### config.mk
export PLATFORM = ihp-sg13g2
export DESIGN_NAME = fft_mem_sequencer
export DESIGN_NICKNAME = d
export VERILOG_FILES = /design/src/rtl/fft_mem_sequencer.sv
export SDC_FILE = /design/constraint.sdc
export NUM_CORES = 1
export LEC_CHECK = 0
export BUFFER_PORTS_ARGS = -buffer_cell sg13g2_buf_2
export CORE_MARGIN = 20
export CORE_UTILIZATION = 60
export DETAILED_ROUTE_END_ITERATION = 6
export PLACE_DENSITY = 0.82
export SETUP_SLACK_MARGIN = 0.4
export SLEW_MARGIN = 10
export SYNTH_ARGS = -nofsm -noshare
export SYNTH_HDL_FRONTEND = slang
export SYNTH_SLANG_ARGS = --single-unit
### constraint.sdc
create_clock -name clk -period 1.97 [get_ports clk]
set_input_delay 0.4925 -clock clk [delete_from_list [all_inputs] [get_ports clk]]
set_output_delay 0.4925 -clock clk [all_outputs]
set_load 0.01 [all_outputs]
### src/rtl/fft_mem_sequencer.sv
// fft_mem_sequencer
//   Address/control sequencer for an in-place radix-2 DIT FFT buffer
//   (two read ports, one write port, 2^A_LEN complex words). For each
//   butterfly it drives both read addresses plus the twiddle index and
//   pulses cap. It then waits LAT cycles for the external butterfly
//   datapath and writes both results back in two cycles.
//
//   Parameters: A_LEN (address width, >= 2), LAT (datapath latency, 0..15).
//
//   Ports:
//     clk, rst_n       clock (rising edge), asynchronous active-low reset
//     start            begin a transform; only sampled while idle
//     raddr1, raddr2   read addresses for the upper and lower butterfly legs
//     cap              datapath registers rdata1/rdata2 at the end of this cycle
//     tw_idx           twiddle ROM index for the butterfly being read
//     waddr, we        write address and write strobe
//     wsrc             write-data select: 0 = out A, 1 = out B,
//                      2 = captured rdata1, 3 = captured rdata2
//     busy             high whenever the sequencer is not idle
//     done             one-cycle pulse at transform completion
//
//   Optional feature, enabled by defining FFT_SEQ_BITREV_EN:
//   an in-place bit-reversal pass runs before stage 0. Each index i with
//   i < bitrev(i) costs 3 cycles (read both, write swapped). The next
//   eligible index is found combinationally, so every skipped index costs
//   0 cycles.
//
//   All outputs are registered and describe the state being entered.
module fft_mem_sequencer #(
    parameter int unsigned A_LEN = 5,
    parameter int unsigned LAT   = 2
) (
    input  logic             clk,
    input  logic             rst_n,
    input  logic             start,
    output logic [A_LEN-1:0] raddr1,
    output logic [A_LEN-1:0] raddr2,
    output logic             cap,
    output logic [A_LEN-2:0] tw_idx,
    output logic [A_LEN-1:0] waddr,
    output logic             we,
    output logic [1:0]       wsrc,
    output logic             busy,
    output logic             done
);

    localparam int unsigned      SW     = $clog2(A_LEN);
    localparam logic [SW-1:0]    S_LAST = SW'(A_LEN - 1);
    localparam logic [A_LEN-2:0] K_LAST = '1;
    localparam logic [3:0]       W_INIT = 4'(LAT - 1);

`ifdef FFT_SEQ_BITREV_EN
    typedef enum logic [3:0] {IDLE, READ, WAIT, WR1, WR2, DONE, BREV, BW1, BW2} state_t;
`else
    typedef enum logic [2:0] {IDLE, READ, WAIT, WR1, WR2, DONE} state_t;
`endif

    state_t           state;
    logic [SW-1:0]    s;
    logic [A_LEN-2:0] k;
    logic [3:0]       wcnt;

    // Mask of the low s bits (half-1 where half = 2^s).
    function automatic logic [A_LEN-1:0] low_mask(input logic [SW-1:0] sv);
        return ~({A_LEN{1'b1}} << sv);
    endfunction

    // Upper leg: insert a zero at bit position s of k.
    function automatic logic [A_LEN-1:0] leg_a1(input logic [A_LEN-2:0] kv,
                                                input logic [SW-1:0]    sv);
        logic [A_LEN-1:0] kk;
        kk = {1'b0, kv};
        return ((kk & ~low_mask(sv)) << 1) | (kk & low_mask(sv));
    endfunction

    function automatic logic [A_LEN-2:0] twiddle(input logic [A_LEN-2:0] kv,
                                                 input logic [SW-1:0]    sv);
        logic [A_LEN-1:0] m;
        m = low_mask(sv);
        return (kv & m[A_LEN-2:0]) << (A_LEN - 1 - int'(sv));
    endfunction

    logic             k_last, s_last;
    logic [A_LEN-2:0] k_adv, adv_tw;
    logic [SW-1:0]    s_adv;
    logic [A_LEN-1:0] cur_a1, cur_a2, adv_a1, adv_a2;

    // Addresses for the current butterfly (writes) and for the one that
    // follows it (reads issued on the WR2 -> READ transition).
    always_comb begin
        k_last = (k == K_LAST);
        s_last = (s == S_LAST);
        k_adv  = k_last ? '0 : k + (A_LEN-1)'(1);
        s_adv  = k_last ? s + SW'(1) : s;
        cur_a1 = leg_a1(k, s);
        cur_a2 = cur_a1 | (A_LEN'(1) << s);
        adv_a1 = leg_a1(k_adv, s_adv);
        adv_a2 = adv_a1 | (A_LEN'(1) << s_adv);
        adv_tw = twiddle(k_adv, s_adv);
    end

`ifdef FFT_SEQ_BITREV_EN
    localparam int unsigned      N       = 1 << A_LEN;
    // bitrev(1) = N/2 > 1 for every legal A_LEN, so index 1 always swaps first.
    localparam logic [A_LEN-1:0] FIRST_I = A_LEN'(1);

    function automatic logic [A_LEN-1:0] bit_rev(input logic [A_LEN-1:0] v);
        logic [A_LEN-1:0] r;
        r = '0;
        for (int unsigned b = 0; b < A_LEN; b++) r[b] = v[A_LEN-1-b];
        return r;
    endfunction

    logic [A_LEN-1:0] bi, nxt_i, cand;
    logic             nxt_found;

    // Smallest index above bi that still needs a swap; scanned from the top
    // so the last hit is the smallest.
    always_comb begin
        nxt_found = 1'b0;
        nxt_i     = '0;
        cand      = '0;
        for (int unsigned j = 0; j < N; j++) begin
            cand = A_LEN'(N - 1 - j);
            if (cand > bi && cand < bit_rev(cand)) begin
                nxt_found = 1'b1;
                nxt_i     = cand;
            end
        end
    end
`endif

    always_ff @(posedge clk or negedge rst_n) begin
        if (!rst_n) begin
            state  <= IDLE;
            s      <= '0;
            k      <= '0;
            wcnt   <= '0;
            raddr1 <= '0;
            raddr2 <= '0;
            tw_idx <= '0;
            waddr  <= '0;
            cap    <= 1'b0;
            we     <= 1'b0;
            wsrc   <= '0;
            busy   <= 1'b0;
            done   <= 1'b0;
`ifdef FFT_SEQ_BITREV_EN
            bi     <= '0;
`endif
        end else begin
            case (state)
                IDLE: begin
                    if (start) begin
                        busy <= 1'b1;
                        s    <= '0;
                        k    <= '0;
                        cap  <= 1'b1;
`ifdef FFT_SEQ_BITREV_EN
                        state  <= BREV;
                        bi     <= FIRST_I;
                        raddr1 <= FIRST_I;
                        raddr2 <= bit_rev(FIRST_I);
`else
                        state  <= READ;
                        raddr1 <= '0;
                        raddr2 <= A_LEN'(1);
                        tw_idx <= '0;
`endif
                    end
                end
                READ: begin
                    cap <= 1'b0;
                    if (LAT > 0) begin
                        state <= WAIT;
                        wcnt  <= W_INIT;
                    end else begin
                        state <= WR1;
                        we    <= 1'b1;
                        waddr <= cur_a1;
                        wsrc  <= 2'd0;
                    end
                end
                WAIT: begin
                    if (wcnt == 4'd0) begin
                        state <= WR1;
                        we    <= 1'b1;
                        waddr <= cur_a1;
                        wsrc  <= 2'd0;
                    end else begin
                        wcnt <= wcnt - 4'd1;
                    end
                end
                WR1: begin
                    state <= WR2;
                    waddr <= cur_a2;
                    wsrc  <= 2'd1;
                end
                WR2: begin
                    we <= 1'b0;
                    if (k_last && s_last) begin
                        state <= DONE;
                        done  <= 1'b1;
                    end else begin
                        state  <= READ;
                        k      <= k_adv;
                        s      <= s_adv;
                        cap    <= 1'b1;
                        raddr1 <= adv_a1;
                        raddr2 <= adv_a2;
                        tw_idx <= adv_tw;
                    end
                end
                DONE: begin
                    state <= IDLE;
                    done  <= 1'b0;
                    busy  <= 1'b0;
                end
`ifdef FFT_SEQ_BITREV_EN
                BREV: begin
                    state <= BW1;
                    cap   <= 1'b0;
                    we    <= 1'b1;
                    waddr <= bi;
                    wsrc  <= 2'd3;
                end
                BW1: begin
                    state <= BW2;
                    waddr <= bit_rev(bi);
                    wsrc  <= 2'd2;
                end
                BW2: begin
                    we  <= 1'b0;
                    cap <= 1'b1;
                    if (nxt_found) begin
                        state  <= BREV;
                        bi     <= nxt_i;
                        raddr1 <= nxt_i;
                        raddr2 <= bit_rev(nxt_i);
                    end else begin
                        state  <= READ;
                        raddr1 <= '0;
                        raddr2 <= A_LEN'(1);
                        tw_idx <= '0;
                    end
                end
`endif
                default: state <= IDLE;
            endcase
        end
    end

endmodule

; Word-level counts from Yosys, hierarchy flattened
; Cells that the tools add are included.
[classes]
n_addsub = 4
muxes = 34
eq_ne = 12
shifts = 5
reduce_logical = 18
n_bitwise = 13
[ops]
columns = operator, n
row1 = 4-bit by 32-bit left shift with 4-bit output, 1
row2 = 5-bit one-hot mux with 2 select lines, 3
row3 = 5-bit two-way mux, 5
row4 = 4-bit one-hot mux with 2 select lines, 3
row5 = 4-bit two-way mux, 5
row6 = 5-bit bitwise OR, 4
row7 = 3-bit two-way mux, 6
row8 = 3-bit one-hot mux with 5 select lines, 1
row9 = 4-bit AND, 3
row10 = 2-bit AND reduction, 6
row11 = 2-bit nonzero test, 6
row12 = 4-bit by 5-bit AND with 5-bit output, 2
row13 = "2-bit inequality test, second input constant", 5
row14 = 5-bit inverter, 2
row15 = "1-bit by 3-bit left shift with 5-bit output, first input constant", 2
row16 = "5-bit by 3-bit left shift with 5-bit output, first input constant", 2
row17 = "3-bit equality test, second input constant", 3
row18 = 4-bit inverter, 2
row19 = "3-bit by 2-bit equality test with 1-bit output, second input constant", 2
row20 = 1-bit one-hot mux with 2 select lines, 3
row21 = 3-bit one-hot mux with 2 select lines, 1
row22 = 3-bit AND reduction, 2
row23 = "4-bit by 1-bit adder with 4-bit output, second input constant", 1
row24 = "4-bit equality test, second input constant", 1
row25 = 12 further kinds, 15
[totals]
input_bits = 3
ff_bits = 39
output_inout_bits = 25

; Logic depth before layout (Yosys ltp)
; Gate-level depths: netlist (run 1).
[depth]
ltp_word = 10
mapped_depth = 7
ltp_nobuf = 5

; Worst setup path before layout (run 1)
; No wires, ideal clock.
[synth_timing]
kind = input-to-reg
start = in start
end = reg raddr2[2]
t_arrival_ns = 1.008
required_time_ns = 1.849
path_stages = 6
setup_slack_ns = 0.841
cell_sequence = nor2_1 nand2b_1 a21o_2 buf_8 a221oi_1 inv_1
[synth_between]
elab_chain_cells = 2
[synth_lines]
columns = item, line_no
row1 = start: declaration, 35  ; input logic start,
row2 = 2-bit inequality test (no line), n/a
row3 = 3-bit AND reduction (no line), n/a
row4 = end signal: assignment, 210  ; raddr2 <= adv_a2;
row5 = end: declaration, 37  ; output logic [A_LEN-1:0] raddr2,
; Every way passes these cells.
; A chain may end at the register's enable or synchronous reset.

; Worst setup path after layout (run 1)
[layout_timing]
start = reg k[0]
end = reg raddr2[1]
[layout_between]
elab_chain_cells = 10
word_cells_on_any_way = 17
cone_classes = add/sub: 1 / eq/ne: 2 / shift: 2 / mux: 4 / bitwise: 6 / reduce/logical: 2
[layout_lines]
columns = item, line_no
row1 = start: declaration, 60  ; logic [A_LEN-2:0] k;
row2 = start signal: assignment, 206  ; k <= k_adv;
row3 = 4-bit equality test, 91  ; k_last = (k == K_LAST);
row4 = 3-bit two-way mux, 94  ; s_adv = k_last ? s + SW'(1) : s;
row5 = 5-bit by 3-bit left shift with 5-bit output, 65  ; return ~({A_LEN{1'b1}} << sv);
row6 = 5-bit inverter, 65
row7 = 4-bit inverter, 73  ; return ((kk & ~low_mask(sv)) << 1) | (kk & low_mask(sv));
row8 = 4-bit AND, 73
row9 = 5-bit bitwise OR, 73
row10 = 5-bit bitwise OR, 98  ; adv_a2 = adv_a1 | (A_LEN'(1) << s_adv);
row11 = 5-bit two-way mux, 201  ; if (k_last && s_last) begin
row12 = 5-bit one-hot mux with 2 select lines, 152  ; case (state)
; Several ways; a longest one is shown, not always the timed one. The select of a mux whose other input is x is not followed.

==> results of run 1 <==
power by group through the flow:
stage | registers (µW) | clock network (µW) | logic [µW]
2_1_floorplan | 1290 | 0 | 402
3_3_place_gp | 1300 | 0 | 531
3_5_place_dp | 1300 | 0 | 539
4_1_cts | 1290 | 343 | 545
5_1_grt | 1300 | 375 | 612
6_report | 1290 | 335 | 543
cell usage in the layout, fill, tap and decap left out, drive strengths merged:
cell type	count
buf	65
dfrbpq	38
o21ai	33
nand2	30
nor2	22
a21oi	19
inv	13
a22oi	11
nor3	11
a21o	11
nand3	10
nand2b	10
a221oi	6
and2	5
mux2	5
xor2	4
nand3b	4
nor2b	3
xnor2	3
or2	2
nand4	1
and4	1
or4	1
tielo	1
kinds of logic after synthesis:
kind of cell	after synthesis	share of synthesized area
compound gates	80	0.204
other cells	1	0.00180
mux	5	0.0226
simple gates	100	0.212
xor+xnor	7	0.0253
buf+inv	34	0.0722
flops	38	0.463
routing by layer:
metal,part of all wire,vias to the layer above
Metal1,-,1036
Metal2,0.50,910
Metal3,0.47,41
Metal4,0.030,0
Metal5,0,-
tightest hold or removal path, stage by stage (launching register included):
cell      delay, ps
dfrbpq_1        180
nand2_1          30
o21ai_1          40
through the flow:
step	hold slack, ps	utilization	instance area, µm²	std cells	power (µW)
after global placement	272	0.688	4250	298	1830
final	282	0.711	4390	309	2170
after CTS	290	0.711	4390	309	2180
after detailed placement	279	0.688	4250	298	1840
after global routing	306	0.711	4390	309	2290
after floorplan	262	-	4020	265	1690
area by class of cell:
cell class,count,share of cell area
multi-input cells,192,0.425
clock inverters,2,0.00248
repair buffers,56,0.103
tie cells,1,0.00165
inverters,11,0.0136
flip-flops and latches,38,0.424
clock buffers,9,0.0298
flip-flops by register name, indices dropped and copies added (netlist names):
register and count:
busy 1, cap 1, done 1, k 4, raddr1 5, raddr2 5, s 3, state 3
tw_idx 4, waddr 5, wcnt 4, we 1, wsrc 1
path summary, 6_finish.rpt:
check / cells after the start / from / to / slack (ps)
worst max-delay path: 5 / k[0] / raddr2[1] / 650
worst min-delay path: 2 / waddr[3] / waddr[3] / 280
worst max register to register: 5 / k[0] / raddr2[1] / 650
worst min register to register: 2 / waddr[3] / waddr[3] / 280
max in group asynchronous: 3 / rst_n / wsrc[0] / 980
min in group asynchronous: 1 / rst_n / raddr1[4] / 490
==> key figures, run 1 <==
Placement
  • HPWL after detailed placement: 5730 µm
  • Place WS: approximately 600 ps
  • Routability congestion estimate: roughly 0.5
  • I/O Buffers: 26

Critical path
  • Kind of end point of the critical path: flip-flop
  • Worst endpoint required time: between 2000 and 2500 ps
  • CP Launch Type: flip-flop
  • CP Cell Sequence: buf_1 -> and4_1 -> nand2_1 -> a221oi_1 -> nand3b_1
  • Delay-heaviest family, CP: simple AND/OR/NAND/NOR gates
  • WP data arrival: ~1400 ps
  • Worst path bufs/invs: 1
  • Critical Path Fanout Max: 7
  • Crit Path Class: flip-flop to flip-flop
  • Slowest cell on crit path: and4_1
  • Critical Path Max Stage Delay: between 200 and 300 ps

Power
  • Seq pwr share: 0.594
  • Pleak: roughly 0.13 µW
  • Sw Ratio: 0.259
  • Comb pwr share: 0.251
  • Net Sw Power: 561 µW
  • Clock power frac: 0.155
  • IR drop worst, VDD: 4.05 mV
  • Internal cell power: 1610 µW
  • Pwr/cell area: 494 mW/mm²

Clocking
  • CTS tree: done
  • Post-CTS sizing: 0
  • Worst skew pair latency: roughly 220 ps
  • CTS hold repair buffers: 0
  • CTS max path bufs: 2
  • Post-CTS setup buffer count: 0
  • CTS H-Tree Depth: 3
  • CTS Sinks: 38
  • Num CTS Buffers: 9
  • Worst-path clk slew: 40 ps
  • Clk root buf: buf_4

STA
  • Final worst slack: 655 ps
  • Setup_tns: 0 ps
  • RSZ-0062 raised after global routing: no
  • Hold Fails Final Rpt: 0
  • Fmax: 0.760 GHz
  • Final setup fails: 0
  • Final worst-path cycle share: 0.668
  • Worst clock skew: 5.21 ps
  • Final min period: 1320 ps
  • Final slew viol count: 0
  • Worst-margin pin slew: approximately 260 ps
  • Rel. slew slack: 0.896
  • Max-fanout violation count: 0

Synthesis
  • Area share of the largest cell type after synthesis: 0.463
  • Library cells used by synthesis: 29
  • Post-synth net total: 268
  • Syn Area/Cell: 15.2 µm²
  • Flip-flop and latch count after synthesis: 38
  • Yosys top cell by area: dfrbpq_1
  • Dominant register cell in the synthesized netlist: dfrbpq_1
  • Netlist Area Pre-Place: 0.00402 mm²
  • Syn. warnings: 1
  • Synth cell count leaders: dfrbpq_1 (38), o21ai_1 (33), nand2_1 (30), nor2_1 (21), a21oi_1 (19)
  • Top post-synthesis cells by area: dfrbpq_1 (46%), o21ai_1 (7.4%), nand2_1 (5.4%)
  • Most common cell in the netlist: dfrbpq_1
  • Cells after synthesis: 265
  • Register area share after synthesis: 0.463

Global routing
  • Largest net degree at the start of global routing: 9
  • Metal3 Use GR: 0.122
  • Vias in the first global route: roughly 2,100
  • Grt total ovfl: 0
  • GRT busiest layer: Metal2
  • Metal2 GRT Util: 0.177
  • GRT Total Usage: 0.0732
  • Initial antenna violation count: 0
  • First-pass GRT wire length: 12,200 µm
  • GR Layer Usage Metal4: 0

Cells and area
  • Area Overhead vs Synth: 9.07%
  • Register area: around 0.0019 mm²
  • Multi-input logic area: 0.00186 mm²
  • Share of layout cells above drive strength 1: 0.123
  • Diodes inserted: 0
  • Number of fill cells: 301
  • Net count, final: 312

Die
  • Core area: ~0.0062 mm²
  • Initial Utilization: 0.652
  • Die area: between 0.01 and 0.015 mm²
  • FP Rows: 20
  • Die Width: 122 µm
  • Io pins: 28
  • Die height: 122 µm
  • Well Taps: 0

Routing
  • DR iter-0 viols: 83
  • Metal4 wire length: 216 µm
  • Via count: 1,987
  • Routed WL: slightly above 7000 µm
  • Metal3 Wirelength: about 3400 µm
  • DRC: 0
  • Routed Antenna Nets: 0
  • Initial DRT Pass Iterations: 4
  • Via density: 6.43
  • Metal2 wire length: 3620 µm
  • Routed WL per cell: approximately 24 µm

Run status
  • Status: finished clean

Run
  • # Max-Cap Violations: 0

Hold path
  • Worst min-delay path class: flip-flop to flip-flop
Note: power is estimated with default switching activity, not from simulation.
==> run 2, diff against run 1 <==
Settings changed: CORE_UTILIZATION 60 to 53, PLACE_DENSITY 0.82 to 0.76.
Clock period 1.97 ns to 1.1 ns, I/O delays scaled along.
==> run 2 against run 1 <==
The flow now finishes with violations (setup timing); utilization grew 5.6 points; final cell count grew 27%; sequential cell count is the same; non-clock buffer count grew 77; critical endpoint is now k[2]; largest power group unchanged.
==> key figures, run 2 (synthesis results as in run 1) <==
Cells and area
  • Top Registers: raddr1: 5 flops, raddr2: 5 flops, waddr: 5 flops
  • Area Overhead vs Synth: 37.7%
  • Diodes inserted: 0
  • Commonest non-fill, non-tap cell in the layout: buf_1
  • Most frequent cells in the layout: buf_1 (74), buf_2 (42), o21ai_1 (33), dfrbpq_1 (22), nand2_1 (21)
  • Post-route cell area: 0.00554 mm²
  • Net count, final: slightly below 400
  • Share of layout cells above drive strength 1: 0.338
  • Post-Route Utilization: 0.767

Clocking
  • CTS Sinks: 38
  • Clk root buf: buf_4
  • CTS H-Tree Depth: 3
  • Worst-path clk slew: 50 ps
  • Num CTS Buffers: 9
  • Worst skew pair latency: 230 ps
  • CTS tree: done
  • CTS max path bufs: 2

Critical path
  • Worst endpoint required time: 1210 ps
  • Crit Path Class: flip-flop to flip-flop
  • Reg-to-reg slack, setup: -10 ps
  • RR Endpoint: k[2]
  • Number of cells on the worst reg-to-reg path: 6
  • Critical Path Fanout Max: 5
  • Kind of end point of the critical path: flip-flop
  • CP Launch Type: flip-flop
  • Slowest cell on crit path: dfrbpq_2
  • Reg2reg start: k[0]
  • Critical Path Max Stage Delay: 210 ps
  • Crit path from: k[0]
  • WP data arrival: around 1200 ps
  • CP Cell Sequence: nand4_1 -> nor3_2 -> a21o_2 -> buf_2 -> a21o_1 -> a21o_1
  • CP dominant cell by count: a21o_1
  • Worst setup endpoint: k[2]

Die
  • FP Rows: 22
  • Die area: 0.0162 mm²
  • Core area: 0.00722 mm²
  • Initial Utilization: 0.557
  • Die Width: 127 µm
  • Io pins: 28
  • Die height: between 100 and 150 µm
  • Well Taps: 0

Placement
  • Routability congestion estimate: 0.480
  • Cell Area, Placed: 0.00455 mm²
  • I/O Buffers: 26
  • HPWL after detailed placement: roughly 6200 µm

Run status
  • Failing checks: setup timing
  • Status: finished, violations left

Global routing
  • GRT Total Usage: 0.0787
  • Initial antenna violation count: 0
  • Grt total ovfl: 0
  • Vias in the first global route: 2,322
  • First-pass GRT wire length: 14,300 µm
  • Largest net degree at the start of global routing: 9

Routing
  • Initial DRT Pass Iterations: 4
  • DR iter-0 viols: 157
  • Via count: 2,453
  • Routed WL: ~9800 µm
  • Via density: 6.27
  • Routed WL per cell: roughly 25 µm
  • Routed Antenna Nets: 0
  • DRC: 0

Power
  • Clock power frac: 0.145
  • Internal cell power: 3500 µW
  • Comb pwr share: 0.377
  • Pleak: 0.155 µW
  • Net Sw Power: around 1300 µW
  • Sw Ratio: 0.278
  • Pwr/cell area: 875 mW/mm²
  • Seq pwr share: 0.478
  • IR drop worst, VDD: 13.7 mV

Run
  • # Max-Cap Violations: 0

STA
  • Max-fanout violation count: 0
  • Setup_tns: -18.7 ps
  • Worst clock skew: 8.48 ps
  • Fmax: 0.898 GHz
  • RSZ-0062 raised after global routing: yes
  • Rel. slew slack: 0.910
  • Hold Fails Final Rpt: 0
  • Worst-margin pin slew: between 200 and 250 ps
  • Final slew viol count: 0
  • Final worst-path cycle share: 1.01
  • Final worst slack: -13.0 ps
  • Final setup fails: 2
  • Final min period: 1110 ps

Hold path
  • Worst min-delay path class: input port to asynchronous set/reset pin
==> run 2: cell count changes in the layout (fill, tap and decap cells not counted), moves of 9 or more <==
cell / delta
dfrbpq_1: -16
a21oi_1: -10
buf_2: +16
a21oi_2: +10
dfrbpq_2: +16
buf_8: +16
nand2_1: -9
buf_1: +44
nand2_2: +9
==> run 2: through the flow <==
stage | hold WS [ps] | worst slack, ps | instances | total power (µW)
floorplan | 272 | 84.6 | 265 | 3130
global placement | 272 | 34.2 | 325 | 3410
detailed placement | 275 | -34.2 | 325 | 3440
CTS | 266 | 50.7 | 380 | 4480
global route | 277 | -72.5 | 391 | 5060
finish | 288 | -13.0 | 391 | 4850
==> run 2: area by class of cell <==
cell class / instances / area, µm²
Fill cell: 287 / 1690
Clock buffer: 14 / 167
Multi-Input combinational cell: 192 / 2020
Clock inverter: 2 / 10.9
Inverter: 11 / 68.9
Sequential cell: 38 / 1890
Timing Repair Buffer: 133 / 1380
Tie cell: 1 / 7.26
==> run 2: how the worst min path moves through the flow <==
stage | end | slack, ps | depth (start not counted)
final | tw_idx[0] | 290 | 1
after global routing | tw_idx[0] | 280 | 1
after CTS | busy | 270 | 3
after detailed placement | tw_idx[0] | 270 | 2
after global placement | waddr[4] | 270 | 2
after floorplan | wcnt[3] | 270 | 2
==> run 2: power groups by stage <==
| stage | Clock (µW) | Sequential (µW) | Combinational (µW) |
|---|---|---|---|
| global placement | 0 | 2320 | 1090 |
| finish | 702 | 2320 | 1830 |
| detailed placement | 0 | 2330 | 1110 |
| global route | 771 | 2330 | 1960 |
| floorplan | 0 | 2330 | 802 |
| CTS | 717 | 2300 | 1460 |
==> run 2: repair_timing <==
action                                  in CTS  in global routing
pin swaps                                   25                 18
setup buffers                               39                 11
resized for setup                           56                 39
endpoints found under the setup margin      62                 62
hold buffers                                 0                  0
==> run 2: metal layers <==
layer   vias up  share of wire  routed length (µm)  global-route usage
Metal5        -              0                   0                   0
Metal4        0          0.069                 671                   0
Metal3      129           0.42                4120               0.120
Metal2     1126           0.51                5000               0.205
Metal1     1198              -                   -                   -
==> run 2: worst max-delay path, delay by kind of cell (launching register included) <==
family	cells	cell delay, ps
AO/OA/AOI/OAI	3	360
AND/OR/NAND/NOR	2	310
flip-flops	1	210
buffers and inverters	1	100
